<file path="config.mk">
export PLATFORM = asap7
export DESIGN_NAME = blink_seq_flat
export DESIGN_NICKNAME = d
export VERILOG_FILES = /design/src/rtl/blink_seq_if.sv /design/src/rtl/blink_seq.sv /design/src/flat_wrapper.sv
export SDC_FILE = /design/constraint.sdc
export NUM_CORES = 1
export LEC_CHECK = 0
export ABC_AREA = 1
export BUFFER_PORTS_ARGS = -buffer_cell BUFx2_ASAP7_75t_R
export CAP_MARGIN = 40
export CORE_MARGIN = 2
export CORE_UTILIZATION = 58
export CORNER = TC
export CTS_CLUSTER_DIAMETER = 8
export DETAILED_ROUTE_END_ITERATION = 10
export PLACE_DENSITY = 0.8
export SLEW_MARGIN = 5
export SYNTH_ARGS = -nofsm -noshare
export SYNTH_HDL_FRONTEND = slang
export SYNTH_SLANG_ARGS = --single-unit
</file>
<file path="constraint.sdc">
# times in ps, capacitances in fF
create_clock -name clk -period 270 [get_ports clk]
set_input_delay 13.5 -clock clk [delete_from_list [all_inputs] [get_ports clk]]
set_output_delay 13.5 -clock clk [all_outputs]
set_load 1 [all_outputs]
</file>
<file path="src/rtl/blink_seq_if.sv">
// Control/status bundle for blink_seq: time-base tick, burst requests and
// the sequenced LED/status outputs.
interface blink_seq_if #(
  parameter int NW = 4
) ();

  logic          tick;
  logic          start;
  logic          stop;
  logic          repeat_en;
  logic [NW-1:0] nblink;
  logic          led;
  logic          busy;
  logic          burst_done;

  modport master (
    output tick,
    output start,
    output stop,
    output repeat_en,
    output nblink,
    input  led,
    input  busy,
    input  burst_done
  );

  modport slave (
    input  tick,
    input  start,
    input  stop,
    input  repeat_en,
    input  nblink,
    output led,
    output busy,
    output burst_done
  );

endinterface

</file>
<file path="src/rtl/blink_seq.sv">
// Burst LED sequencer: nblink ON/OFF blinks timed in upstream ticks, then a
// gap, optionally repeating. All outputs are registered.
module blink_seq #(
  parameter int ON_TICKS  = 2,
  parameter int OFF_TICKS = 2,
  parameter int GAP_TICKS = 4,
  parameter int NW        = 4
) (
  input  logic        clk,
  input  logic        rst_n,
  blink_seq_if.slave  bus
);

  localparam int MAX_ON_OFF = (ON_TICKS > OFF_TICKS) ? ON_TICKS : OFF_TICKS;
  localparam int MAX_TICKS  = (MAX_ON_OFF > GAP_TICKS) ? MAX_ON_OFF : GAP_TICKS;
  localparam int CW         = (MAX_TICKS < 2) ? 1 : $clog2(MAX_TICKS + 1);

  localparam logic [CW-1:0] ON_LAST  = CW'(ON_TICKS - 1);
  localparam logic [CW-1:0] OFF_LAST = CW'(OFF_TICKS - 1);
  localparam logic [CW-1:0] GAP_LAST = CW'(GAP_TICKS - 1);

  typedef enum logic [1:0] {
    IDLE = 2'd0,
    ON   = 2'd1,
    OFF  = 2'd2,
    GAP  = 2'd3
  } state_t;

  state_t        state, state_n;
  logic [CW-1:0] tick_cnt, tick_cnt_n;
  logic [NW-1:0] blinks_left, blinks_left_n;
  logic [NW-1:0] count_latched, count_latched_n;
  logic          done_n;

  always_ff @(posedge clk or negedge rst_n) begin
    if (!rst_n) begin
      state         <= IDLE;
      tick_cnt      <= '0;
      blinks_left   <= '0;
      count_latched <= '0;
      bus.led        <= 1'b0;
      bus.busy       <= 1'b0;
      bus.burst_done <= 1'b0;
    end else begin
      state         <= state_n;
      tick_cnt      <= tick_cnt_n;
      blinks_left   <= blinks_left_n;
      count_latched <= count_latched_n;
      bus.led        <= (state_n == ON);
      bus.busy       <= (state_n != IDLE);
      bus.burst_done <= done_n;
    end
  end

  // A phase ends on the tick that makes the count reach its length; that tick
  // clears the counter, so it never counts toward the phase being entered.
  always_comb begin
    state_n         = state;
    tick_cnt_n      = tick_cnt;
    blinks_left_n   = blinks_left;
    count_latched_n = count_latched;
    done_n          = 1'b0;

    if (bus.stop) begin
      state_n    = IDLE;
      tick_cnt_n = '0;
    end else begin
      unique case (state)
        IDLE: begin
          if (bus.start && (bus.nblink != '0)) begin
            state_n         = ON;
            blinks_left_n   = bus.nblink;
            count_latched_n = bus.nblink;
            tick_cnt_n      = '0;
          end
        end

        ON: begin
          if (bus.tick) begin
            if (tick_cnt == ON_LAST) begin
              state_n    = OFF;
              tick_cnt_n = '0;
              if (blinks_left != '0) begin
                blinks_left_n = blinks_left - 1'b1;
              end
            end else begin
              tick_cnt_n = tick_cnt + 1'b1;
            end
          end
        end

        OFF: begin
          if (bus.tick) begin
            if (tick_cnt == OFF_LAST) begin
              tick_cnt_n = '0;
              if (blinks_left != '0) begin
                state_n = ON;
              end else begin
                state_n = GAP;
                done_n  = 1'b1;
              end
            end else begin
              tick_cnt_n = tick_cnt + 1'b1;
            end
          end
        end

        GAP: begin
          if (bus.tick) begin
            if (tick_cnt == GAP_LAST) begin
              tick_cnt_n = '0;
              if (bus.repeat_en) begin
                state_n       = ON;
                blinks_left_n = count_latched;
              end else begin
                state_n = IDLE;
              end
            end else begin
              tick_cnt_n = tick_cnt + 1'b1;
            end
          end
        end

        default: begin
          state_n    = IDLE;
          tick_cnt_n = '0;
        end
      endcase
    end
  end

endmodule

</file>
<file path="src/flat_wrapper.sv">
// flat-port wrapper written by rule: the top's interface ports become plain ports
module blink_seq_flat 
#(
  parameter int ON_TICKS  = 2,
  parameter int OFF_TICKS = 2,
  parameter int GAP_TICKS = 4,
  parameter int NW        = 4
)
  (clk, rst_n, bus_tick, bus_start, bus_stop, bus_repeat_en, bus_nblink, bus_led, bus_busy, bus_burst_done);
  blink_seq_if #(.NW(NW)) bus_i ();
  input  logic clk;
  input  logic rst_n;
  input wire logic [$bits(bus_i.tick)-1:0] bus_tick;
  input wire logic [$bits(bus_i.start)-1:0] bus_start;
  input wire logic [$bits(bus_i.stop)-1:0] bus_stop;
  input wire logic [$bits(bus_i.repeat_en)-1:0] bus_repeat_en;
  input wire logic [$bits(bus_i.nblink)-1:0] bus_nblink;
  output wire logic [$bits(bus_i.led)-1:0] bus_led;
  output wire logic [$bits(bus_i.busy)-1:0] bus_busy;
  output wire logic [$bits(bus_i.burst_done)-1:0] bus_burst_done;
  assign bus_i.tick = bus_tick;
  assign bus_i.start = bus_start;
  assign bus_i.stop = bus_stop;
  assign bus_i.repeat_en = bus_repeat_en;
  assign bus_i.nblink = bus_nblink;
  assign bus_led = bus_i.led;
  assign bus_busy = bus_i.busy;
  assign bus_burst_done = bus_i.burst_done;
  blink_seq #(.ON_TICKS(ON_TICKS), .OFF_TICKS(OFF_TICKS), .GAP_TICKS(GAP_TICKS), .NW(NW)) u_core (.clk(clk), .rst_n(rst_n), .bus(bus_i));
endmodule
</file>
[Word level (Yosys, flattened, before mapping)]
Index checks and enable logic that the tools add are counted.
Word-level totals
  flip-flop bits (word level): 16
  latch bits: 0
  RAM bits: 0
  memory bits (read-only): 0
  input port bits: 10
  word-level logic and storage cells: 67
  memories kept: 0
Cells by class
  $add $sub $neg: 2
  multipliers: 0
  divide/modulo/power cells: 0
  $lt $le $gt $ge: 0
  eq/ne operators: 16
  shifts and indexed selects: 0
  mux-type cells: 31
  bitwise gates (word level): 1
  reductions and logical operators: 10
Operator list (count)
  2-to-1 mux 4 bit: 7
  2-to-1 mux 2 bit: 9
  2-to-1 mux 3 bit: 6
  case mux 4 bit (3 select lines): 1
  case mux 3 bit (3 select lines): 1
  AND reduction 9 bit: 1
  != test 2 x 1 -> 1 bit, second input constant: 4
  case mux 2 bit (4 select lines): 1
  nonzero test 4 bit: 2
  2-to-1 mux 1 bit: 6
  != test 2 bit, second input constant: 3
  AND reduction 3 bit: 2
  == test 2 x 1 -> 1 bit, second input constant: 2
  == test 2 bit, second input constant: 2
  subtractor 4 x 1 -> 4 bit, second input constant: 1
  adder 3 x 1 -> 3 bit, second input constant: 1
  == test 3 x 1 -> 1 bit, second input constant: 1
  == test 3 x 2 -> 1 bit, second input constant: 1
  != test 3 x 1 -> 1 bit, second input constant: 1
  != test 3 x 2 -> 1 bit, second input constant: 1
  != test 3 bit, second input constant: 1
  nonzero test 3 bit: 1
  zero test 2 bit: 1
  nonzero test 2 bit: 1
  other kinds (3): 3

[Logic depth before layout (Yosys ltp)]
Gate-level depths: netlist of the first run.
  word-level depth: 7
  gate-level depth with buffers: 9

[Worst setup path after synthesis of the first run]
Ideal clock, no wire load.
  path type: register to register
  start: reg u_core.state[1]
  end: reg u_core.blinks_left[2]
  setup time: 22.8 ps
  arrival time: 217.0 ps
  required time: 247.2 ps
  setup slack: 30.2 ps
  stages on the path, launching flop included: 7
  path buffers: 0
  period minus slack after synthesis: 239.8 ps
  path through: DFFASRHQNx1 > INVx2 > NOR2x1 > OAI21x1 > NAND2x2 > NOR3x1 > NOR2x2
On the way
  cells in the longest elaborated chain, start to end: 3
  elaborated cells between the ends (all ways): 13
  classes of those cells: 9 x eq/ne; 1 x mux; 3 x reduce/logical
RTL lines
  from (decl): RTL line blink_seq.sv:29  | state_t state, state_n;
  from (signal assigned): RTL line blink_seq.sv:45  | state <= state_n;
  == test 2 bit, or another cell as far along: RTL line blink_seq.sv:68  | unique case (state)
  != test 2 x 1 -> 1 bit (no line), or another cell as far along
  AND reduction 9 bit (no line)
  to (signal assigned): RTL line blink_seq.sv:47  | blinks_left <= blinks_left_n;
  to (decl): RTL line blink_seq.sv:31  | logic [NW-1:0] blinks_left, blinks_left_n;
Parallel ways exist; a longest one is shown, timed or not.
A chain may end at the register's enable or synchronous reset.

[Worst setup path in the final report of the first run]
  start: reg u_core.state[1]
  end: reg u_core.blinks_left[1]
Same word-level chain as after synthesis.

==> results by group, run 1 <==
Worst setup path
  • Worst Path Required: 297 ps
  • R2r startpoint: u_core.state[1]$_DFF_PN0_
  • Setup CP Type: register to register
  • Endpoint class of the critical path: register
  • Crit start category: register
  • Flop2flop setup slack: 19 ps
  • CP arrival: 279 ps
  • Worst r2r dst: u_core.blinks_left[1]$_DFFE_PN0P_
  • Crit path max fanout: 5
  • Worst r2r path cells: 7

Final layout
  • Share of cells above drive strength 1: 23.98%
  • FF/Latch Area: 6.065 um2
  • Area Overhead vs Synth: 21.46%
  • Filler cells: 154
  • Nets: 182
  • Ant diodes: 0
  • Layout Utilization: 75.08%
  • Multi-input logic area: 9.156 um2

Die
  • I/O pin cnt: 13
  • Die height: 9.379 um
  • DIE AREA: 87.97 um2
  • Initial Util: 61.82%
  • Die width: 9.379 um
  • # rows: 19
  • Core Footprint: 27.15 um2

Clock network
  • H-tree levels: 1
  • CTS sink count: 16
  • Root Buffer: BUFx2
  • Clk Latency, worst-skew pair: 44 ps
  • Inserted Clock Buffers: 3
  • Clock buffer depth: 2
  • CTS tree: built
  • Clock-pin slew on the worst setup and hold paths: 29 ps

Power and ir drop
  • Sw Pwr: 160.4 uW
  • Leak: 12.92 nW
  • Clk network pwr share: 13.0%
  • Switch share: 44.85%
  • Peak supply drop: 7280 uV
  • Total power: 357.6 uW
  • Internal Power: 197.2 uW
  • Reg power frac: 32.6%
  • Combinational power share: 54.5%
  • Power Dens Cells: 17,540 nW/um2

Timing
  • Slew Limit Fails: 0
  • Max Clk Rate: 3.979 GHz
  • Final hold vios: 0
  • Final worst-path cycle share: 93.07%
  • Setup ws final: 18.71 ps
  • Hold slack: 1.055 ps
  • Slew @ Worst Pin: 84.88 ps
  • Setup TNS: 0 ps
  • Min Tclk post-route: 251.3 ps
  • Setup Viol. Count Final: 0
  • RSZ-0062 raised after global routing: no
  • Max Clock Skew: 3.163 ps
  • Slew Limit Headroom: 73.48%

Drt
  • Vias: 1,174
  • Routed Antenna Nets: 0
  • Drt drc: 0
  • Post-Route WL: 295 um
  • Avg WL per Cell: 1.411 um
  • DR iter-0 viols: 20
  • DRT Pass-1 Iters: 2
  • Routed vias/inst: 5.617

Global route
  • Congestion Overflow GR: 0
  • Number of global-route vias before repair: 1,106
  • Gr usage total: 4.328%
  • First-pass GRT wire length: 497 um
  • Largest net degree at the start of global routing: 17

Min path
  • Hold Path Class: input pin to asynchronous set/reset pin

Synthesis
  • Ranking of synthesized cells by area: DFFASRHQNx1, NOR2x1, AOI21x1, NAND2x1, INVx1
  • Avg Cell Area, Syn: 0.1281 um2
  • Post-synth top area share: 36.14%
  • Netlist cell types: 26
  • Synthesized area: 16.78 um2
  • Post-synth ARST share: 100.0%
  • Area leader, netlist: DFFASRHQNx1
  • #FFs+latches synth: 16
  • Synth warn: 1
  • Most common cell in the netlist: INVx1
  • Commonest register cell after synthesis: DFFASRHQNx1
  • List of most frequent post-synthesis cells: INVx1, DFFASRHQNx1, NOR2x1, NAND2x1, AOI21x1
  • Mapped Cells: 131
  • Register area share after synthesis: 36.14%

Place
  • GPL Wtd Cong: 0.4963
  • Port Buffer Count: 12
  • Pre-CTS WS: 19.32 ps
  • HPWL Detailed: 247.2 um

Outcome
  • Status: completed

Job
  • Max cap viols: 0
-- registers in the layout, summed over array words and instances, names as in the netlist --
name	flops
u_core.blinks_left	4
u_core.bus.burst_done	1
u_core.bus.busy	1
u_core.bus.led	1
u_core.count_latched	4
u_core.state	2
u_core.tick_cnt	3
-- worst max-delay path by stage --
stage	startpoint	end	slack, ps	depth (start not counted)
4_1_cts	u_core.state[1]$_DFF_PN0_	u_core.blinks_left[1]$_DFFE_PN0P_	17	7
3_5_place_dp	u_core.state[1]$_DFF_PN0_	u_core.blinks_left[1]$_DFFE_PN0P_	19	7
6_report	u_core.state[1]$_DFF_PN0_	u_core.blinks_left[1]$_DFFE_PN0P_	19	7
3_3_place_gp	u_core.state[0]$_DFF_PN0_	u_core.blinks_left[0]$_DFFE_PN0P_	27	7
2_1_floorplan	u_core.state[1]$_DFF_PN0_	u_core.blinks_left[2]$_DFFE_PN0P_	30	6
5_1_grt	u_core.state[1]$_DFF_PN0_	u_core.blinks_left[2]$_DFFE_PN0P_	9	6
-- layer usage --
layer,track usage (%),wire [um],vias up
M1,-,-,479
M2,8.914,106,632
M3,8.833,153,54
M4,1.664,26,9
M5,1.545,8,0
M6,0,0,0
M7,0,0,-
-- kinds of logic after synthesis --
group | share of synthesized area (%)
other cells | 0.2606
flops | 36.14
buf+inv | 9.036
simple gates | 29.11
xor+xnor | 1.911
compound gates | 23.54
-- layout make-up --
cell class              instances  share of cell area [%]
flip-flops and latches         16                   29.76
clock buffers                   4                   1.931
well taps                      38                   5.436
multi-input cells              85                   44.92
inverters                      26                   5.651
tie cells                      16                   3.433
repair buffers                 24                   8.870
-- power groups by stage --
stage	Sequential, mW	Combinational [mW]	Clock, mW
2_1_floorplan	0.114	0.172	0
3_3_place_gp	0.118	0.190	0
3_5_place_dp	0.118	0.193	0
4_1_cts	0.116	0.196	0.0468
5_1_grt	0.118	0.205	0.0484
6_report	0.116	0.195	0.0464
-- stage by stage --
stage	instances	instance area, um2
3_3_place_gp	197	19.41
4_1_cts	209	20.38
6_report	209	20.38
5_1_grt	209	20.38
2_1_floorplan	146	17.44
3_5_place_dp	197	19.41
-- critical path, cell delays in order (launching register included) --
cell and delay [ps]:
DFFASRHQNx1 83, INVx2 25, NOR2x1 27, INVx1 26, AO21x1 28, NAND2x1 13, NOR3x1 18, NOR2x1 13
-- cell usage in the layout, fill, tap and decap left out --
cell type,netlist,routed
DFFASRHQNx1,16,16
NOR2x1,16,16
BUFx8,0,1
INVx2,1,1
AOI21x1,11,11
AO22x1,1,1
TIEHIx1,1,16
OA21x2,2,2
OAI22x1,2,2
OAI21x1,9,9
AND2x4,1,1
BUFx3,0,4
NAND2x2,1,1
XOR2x2,2,2
AND2x2,2,2
AO21x1,8,8
NAND3x1,1,1
OR2x2,1,1
NOR3x1,4,4
NOR2x2,3,3
INVx1,25,25
BUFx2,1,23
AND5x1,1,1
AND3x1,2,2
NAND2x1,13,13
OR3x1,3,3
AOI22x1,2,2
-- timing repair --
item | CTS | global route
gates resized for setup | 0 | 0
setup buffers | 0 | 0
endpoints found under the setup margin | 0 | 0
endpoints found under the hold margin | 22 | 0
hold buffers | 8 | 0
Note: power is estimated with default switching activity, not from simulation.
==> run 2: changes to the inputs <==
- CTS_CLUSTER_SIZE: not set -> 8
- PLACE_DENSITY: 0.8 -> 0.87
==> results by group, run 2 (synthesis gave the netlist of run 1 again) <==
Worst setup path
  • Slowest stage delay, CP: 83 ps (about the same)
  • CP cell instances: AND2x4 > NOR2x2 > AOI21x1 > NOR2x2 > AOI21x1 > NOR2x2
  • Slowest CP cell: DFFASRHQNx1
  • R2r startpoint: u_core.state[1]$_DFF_PN0_
  • Worst r2r dst: u_core.blinks_left[2]$_DFFE_PN0P_
  • CP arrival: 291 ps (+12 ps)
  • Worst Path Required: 310 ps (+13 ps)
  • Flop2flop setup slack: 19 ps (about the same)
  • WP buf/inv: 0 (-2)
  • Endpoint class of the critical path: register
  • Most Frequent Cell on Critical Path: NOR2x2
  • CP top delay family: simple AND/OR/NAND/NOR gates
  • Crit start category: register
  • Worst r2r path cells: 6 (-1)
  • Crit path max fanout: 6 (+1)
  • Setup CP Type: register to register

Final layout
  • Commonest non-fill, non-tap cell in the layout: INVx1
  • Filler cells: 141 (-8.4%)
  • Most frequent cells in the layout: INVx1, BUFx2, NOR2x1, DFFASRHQNx1, TIEHIx1
  • FF/Latch Area: 6.065 um2 (unchanged)
  • Ant diodes: 0 (unchanged)
  • Share of cells above drive strength 1: 23.53% (-0.45 points)
  • Top Registers: u_core.blinks_left x4, u_core.count_latched x4, u_core.tick_cnt x3
  • Nets: 181 (-0.55%)
  • Post-route insts no fill: 208 (-0.48%)
  • Multi-input logic area: 9.156 um2 (unchanged)
  • Area Overhead vs Synth: 21.02%

Job
  • Max cap viols: 0 (unchanged)

Clock network
  • H-tree levels: 1 (unchanged)
  • Clock-pin slew on the worst setup and hold paths: 29 ps (about the same)
  • Clk Latency, worst-skew pair: 44 ps (about the same)
  • Root Buffer: BUFx2
  • CTS sink count: 16 (unchanged)
  • CTS tree: built
  • Clock buffer depth: 2 (unchanged)
  • Inserted Clock Buffers: 3 (unchanged)

Die
  • I/O pin cnt: 13 (unchanged)
  • Die height: 9.379 um (unchanged)
  • Core Footprint: 27.15 um2 (unchanged)
  • DIE AREA: 87.97 um2 (unchanged)
  • Initial Util: 61.82% (unchanged)
  • # rows: 19 (unchanged)
  • Die width: 9.379 um (unchanged)

Place
  • Pre-CTS WS: 21.13 ps (+1.804 ps)
  • HPWL Detailed: 233.6 um (-5.5%)
  • GPL Wtd Cong: 0.4961 (about the same)
  • DP Cell Count: 197 (unchanged)
  • Port Buffer Count: 12 (unchanged)

Power and ir drop
  • Leak: 12.85 nW (-0.53%)
  • Power Dens Cells: 17,550 nW/um2 (about the same)
  • Peak supply drop: 8432 uV (+16%)

Timing
  • Final worst-path cycle share: 92.80% (-0.28 points)
  • Max Clock Skew: 3.152 ps (-0.01111 ps)
  • Slew Limit Fails: 0 (unchanged)
  • Final hold vios: 0 (unchanged)
  • Min Tclk post-route: 250.5 ps (-0.7453 ps)
  • Setup TNS: 0 ps (unchanged)
  • Hold slack: 0.9135 ps (-0.1417 ps)
  • RSZ-0062 raised after global routing: no
  • Slew @ Worst Pin: 82.06 ps (-2.813 ps)
  • Setup Viol. Count Final: 0 (unchanged)
  • Slew Limit Headroom: 74.35% (+0.88 points)
  • Max Clk Rate: 3.991 GHz (+0.30%)
  • Setup ws final: 19.45 ps (+0.7453 ps)

Drt
  • Vias: 1,195 (+1.8%)
  • Drt drc: 0 (unchanged)
  • DRT Pass-1 Iters: 2 (unchanged)
  • Avg WL per Cell: 1.385 um (-1.9%)
  • Routed Antenna Nets: 0 (unchanged)
  • DR iter-0 viols: 21 (+5.0%)
  • Post-Route WL: 288 um (-2.4%)
  • Routed vias/inst: 5.745 (+2.3%)

Min path
  • Hold Path Class: input pin to asynchronous set/reset pin

Global route
  • Largest net degree at the start of global routing: 17 (unchanged)
  • Gr usage total: 4.272% (-0.056 points)
  • Congestion Overflow GR: 0 (unchanged)
  • First-pass GRT wire length: 494 um (-0.60%)
  • Number of global-route vias before repair: 1,175 (+6.2%)

Outcome
  • Status: completed
## run 2: worst register-to-register path, delay by kind of cell (launching register included)
family / cells / stage delay [ps]
compound gates: 2 / 65
flops: 1 / 83
simple gates: 4 / 99
## run 2: layer usage
metal / wire length (um) / track usage, % / share of wire [%]
M7: 0 / 0 / 0
M6: 0 / 0 / 0
M5: 17 / 2.060 / 5.9
M4: 27 / 1.618 / 9.4
M3: 145 / 8.937 / 50
M2: 97 / 8.104 / 34
## run 2: worst max-delay path by stage
stage	start	end	slack [ps]	cells after the start
after floorplan	u_core.state[1]$_DFF_PN0_	u_core.blinks_left[2]$_DFFE_PN0P_	30	6
after global placement	u_core.state[1]$_DFF_PN0_	u_core.blinks_left[1]$_DFFE_PN0P_	28	7
after detailed placement	u_core.state[1]$_DFF_PN0_	u_core.blinks_left[1]$_DFFE_PN0P_	21	7
after CTS	u_core.state[1]$_DFF_PN0_	u_core.blinks_left[2]$_DFFE_PN0P_	19	6
after global routing	u_core.state[1]$_DFF_PN0_	u_core.blinks_left[1]$_DFFE_PN0P_	8	7
final	u_core.state[1]$_DFF_PN0_	u_core.blinks_left[2]$_DFFE_PN0P_	19	6
## run 2: layout make-up
| type | instances | share of cell area (%) |
|---|---|---|
| tap | 38 | 5.456 |
| sequential | 16 | 29.86 |
| timing repair buffer | 23 | 8.543 |
| inverter | 26 | 5.671 |
| tie | 16 | 3.446 |
| clock buffer | 4 | 1.938 |
| multi-input combinational | 85 | 45.08 |
## run 2: report_power, final
part / internal (mW) / switching [mW]
Sequential: 0.0962 / 0.0205
Combinational: 0.0770 / 0.116
Clock: 0.0238 / 0.0228
## run 2: per-stage QoR
stage / utilization, % / power (mW) / area, um2
after detailed placement: 71.48 / 0.3098 / 19.41
after floorplan: - / 0.2857 / 17.44
final: 74.81 / 0.3564 / 20.31
after CTS: 74.81 / 0.3579 / 20.31
after global routing: 74.81 / 0.3699 / 20.31
after global placement: 71.48 / 0.3071 / 19.41
## run 2: timing repair
action | CTS | global route
setup buffers | 0 | 0
gates resized for setup | 0 | 0
hold buffers | 7 | 0
endpoints found under the hold margin | 21 | 0
==> run 3: changes to the inputs <==
- CORE_UTILIZATION: 58 -> 40
- PLACE_DENSITY: 0.87 -> 0.67
==> results by group, run 3 (synthesis gave the netlist of run 1 again) <==
Place
  • HPWL Detailed: 240 um (+2.7%)
  • Pre-CTS WS: 19.86 ps (-1.271 ps)
  • DP Cell Count: 205 (+4.1%)
  • Cell Area, Placed: 19.64 um2 (+1.2%)
  • Port Buffer Count: 12 (unchanged)
  • GPL Wtd Cong: 0.4885 (-1.5%)

Final layout
  • Share of cells above drive strength 1: 23.98% (+0.45 points)
  • Area Overhead vs Synth: 22.85%
  • Nets: 182 (+0.55%)
  • Post-route cell area: 20.62 um2 (+1.5%)
  • Most frequent cells in the layout: INVx1, BUFx2, NOR2x1, DFFASRHQNx1, TIEHIx1
  • Commonest non-fill, non-tap cell in the layout: INVx1
  • Top Registers: u_core.blinks_left x4, u_core.count_latched x4, u_core.tick_cnt x3
  • FF/Latch Area: 6.065 um2 (unchanged)
  • Filler cells: 219 (+55%)
  • Post-route insts no fill: 217 (+4.3%)
  • Ant diodes: 0 (unchanged)
  • Layout Utilization: 52.10% (-23 points)
  • Multi-input logic area: 9.156 um2 (unchanged)

Worst setup path
  • Slowest CP cell: DFFASRHQNx1
  • Slowest stage delay, CP: 84 ps (about the same)
  • Worst r2r path cells: 7 (+1)
  • Crit path max fanout: 5 (-1)
  • Flop2flop setup slack: 19 ps (about the same)
  • Critical path depth: 7 (+1)
  • CP top delay family: flip-flops
  • Most Frequent Cell on Critical Path: NOR2x1
  • Setup CP Type: register to register
  • CP arrival: 279 ps (-12 ps)
  • Crit start category: register
  • WP buf/inv: 2 (+2)
  • CP cell instances: INVx2 > NOR2x1 > INVx1 > AO21x1 > NAND2x1 > NOR3x1 > NOR2x1
  • Worst Path Required: 298 ps (-12 ps)
  • Endpoint class of the critical path: register

Power and ir drop
  • Clk network pwr share: 13.2% (about the same)
  • Power Dens Cells: 17,270 nW/um2 (-1.6%)
  • Total power: 356.1 uW (about the same)
  • Sw Pwr: 158.9 uW (-0.25%)
  • Peak supply drop: 4155 uV (-51%)
  • Reg power frac: 32.6% (about the same)
  • Combinational power share: 54.2% (about the same)
  • Internal Power: 197.2 uW (about the same)
  • Switch share: 44.63% (-0.081 points)
  • Leak: 12.92 nW (+0.53%)

Global route
  • Gr usage total: 3.387% (-0.89 points)
  • GRT Max-Usage Layer: M2
  • Number of global-route vias before repair: 1,171 (-0.34%)
  • M2 GRT Util: 7.198% (-0.91 points)
  • Largest net degree at the start of global routing: 17 (unchanged)
  • Congestion Overflow GR: 0 (unchanged)
  • Grt M4 use: 1.531% (-0.087 points)
  • M3 usage: 6.583% (-2.4 points)
  • First-pass GRT wire length: 497 um (+0.61%)

Clock network
  • # resized after CTS: 0 (unchanged)
  • Clock buffer depth: 2 (unchanged)
  • Clock-pin slew on the worst setup and hold paths: 30 ps (about the same)
  • H-tree levels: 1 (unchanged)
  • Inserted Clock Buffers: 3 (unchanged)
  • Root Buffer: BUFx2
  • Setup bufs post-CTS: 0 (unchanged)
  • Cts hold-fix bufs: 8 (+1)
  • CTS sink count: 16 (unchanged)
  • CTS tree: built
  • Clk Latency, worst-skew pair: 45 ps (about the same)

Drt
  • Routed vias/inst: 5.452 (-5.1%)
  • Vias: 1,183 (-1.0%)
  • Avg WL per Cell: 1.332 um (-3.8%)
  • M3 wire len: 139 um (-4.1%)
  • Drt drc: 0 (unchanged)
  • Post-Route WL: 289 um (+0.35%)
  • DRT Pass-1 Iters: 2 (unchanged)
  • Routed Antenna Nets: 0 (unchanged)
  • DR iter-0 viols: 15 (-29%)
  • M2 Wirelength: 114 um (+18%)
  • DR WL M4: 26 um (-3.7%)

Die
  • DIE AREA: 109.8 um2 (+25%)
  • # rows: 23 (+4)
  • Core Footprint: 39.57 um2 (+46%)
  • Initial Util: 42.41% (-19 points)
  • Die width: 10.48 um (+12%)
  • Die height: 10.48 um (+12%)
  • I/O pin cnt: 13 (unchanged)

Timing
  • Hold slack: 0.6049 ps (-0.3085 ps)
  • Max Clock Skew: 3.237 ps (+0.08545 ps)
  • Slew Limit Headroom: 74.50% (+0.15 points)
  • Final worst-path cycle share: 93.01% (+0.22 points)
  • Setup Viol. Count Final: 0 (unchanged)
  • Max Clk Rate: 3.982 GHz (-0.24%)
  • Min Tclk post-route: 251.1 ps (+0.5910 ps)
  • Setup TNS: 0 ps (unchanged)
  • Final hold vios: 0 (unchanged)
  • Slew Limit Fails: 0 (unchanged)
  • Setup ws final: 18.86 ps (-0.5910 ps)
  • Slew @ Worst Pin: 81.59 ps (-0.4702 ps)
  • RSZ-0062 raised after global routing: no

Outcome
  • Status: completed

Job
  • Max cap viols: 0 (unchanged)

Min path
  • Hold Path Class: input pin to asynchronous set/reset pin
## run 3: changes by cell type in the layout (fill, tap and decap cells not counted)
cell | previous run | this run
BUFx2 | 22 | 23
## run 3: cell type report
type / instances / share of cell area (%)
Clock buffer: 4 / 1.909
Multi-Input combinational cell: 85 / 44.41
Sequential cell: 16 / 29.42
Timing Repair Buffer: 24 / 8.769
Tie cell: 16 / 3.395
Tap cell: 46 / 6.506
Inverter: 26 / 5.587
## run 3: routing by layer
metal  vias to the layer above  part of all wire, %
M1                         479                    -
M5                           0                  2.8
M7                           -                    0
M3                          49                   48
M4                           9                  9.0
M2                         646                   39
M6                           0                    0
## run 3: final timing paths
check | startpoint | endpoint
setup reg to reg | u_core.state[1]$_DFF_PN0_ | u_core.blinks_left[1]$_DFFE_PN0P_
hold / removal | rst_n | u_core.bus.burst_done$_DFF_PN0_
hold reg to reg | u_core.blinks_left[3]$_DFFE_PN0P_ | u_core.blinks_left[3]$_DFFE_PN0P_
setup / recovery | u_core.state[1]$_DFF_PN0_ | u_core.blinks_left[1]$_DFFE_PN0P_
min in group clk | bus_nblink[0] | u_core.count_latched[0]$_DFFE_PN0P_
max in group asynchronous | rst_n | u_core.blinks_left[0]$_DFFE_PN0P_
## run 3: worst register-to-register path, stage delays in order (launching register included)
cell	delay (ps)
DFFASRHQNx1	84
INVx2	26
NOR2x1	27
INVx1	25
AO21x1	28
NAND2x1	13
NOR3x1	18
NOR2x1	13
## run 3: power groups by stage
stage | registers, mW | clock network [mW] | logic (mW)
3_3_place_gp | 0.118 | 0 | 0.190
2_1_floorplan | 0.114 | 0 | 0.172
5_1_grt | 0.118 | 0.0502 | 0.204
4_1_cts | 0.117 | 0.0491 | 0.194
6_report | 0.116 | 0.0471 | 0.193
3_5_place_dp | 0.119 | 0 | 0.192
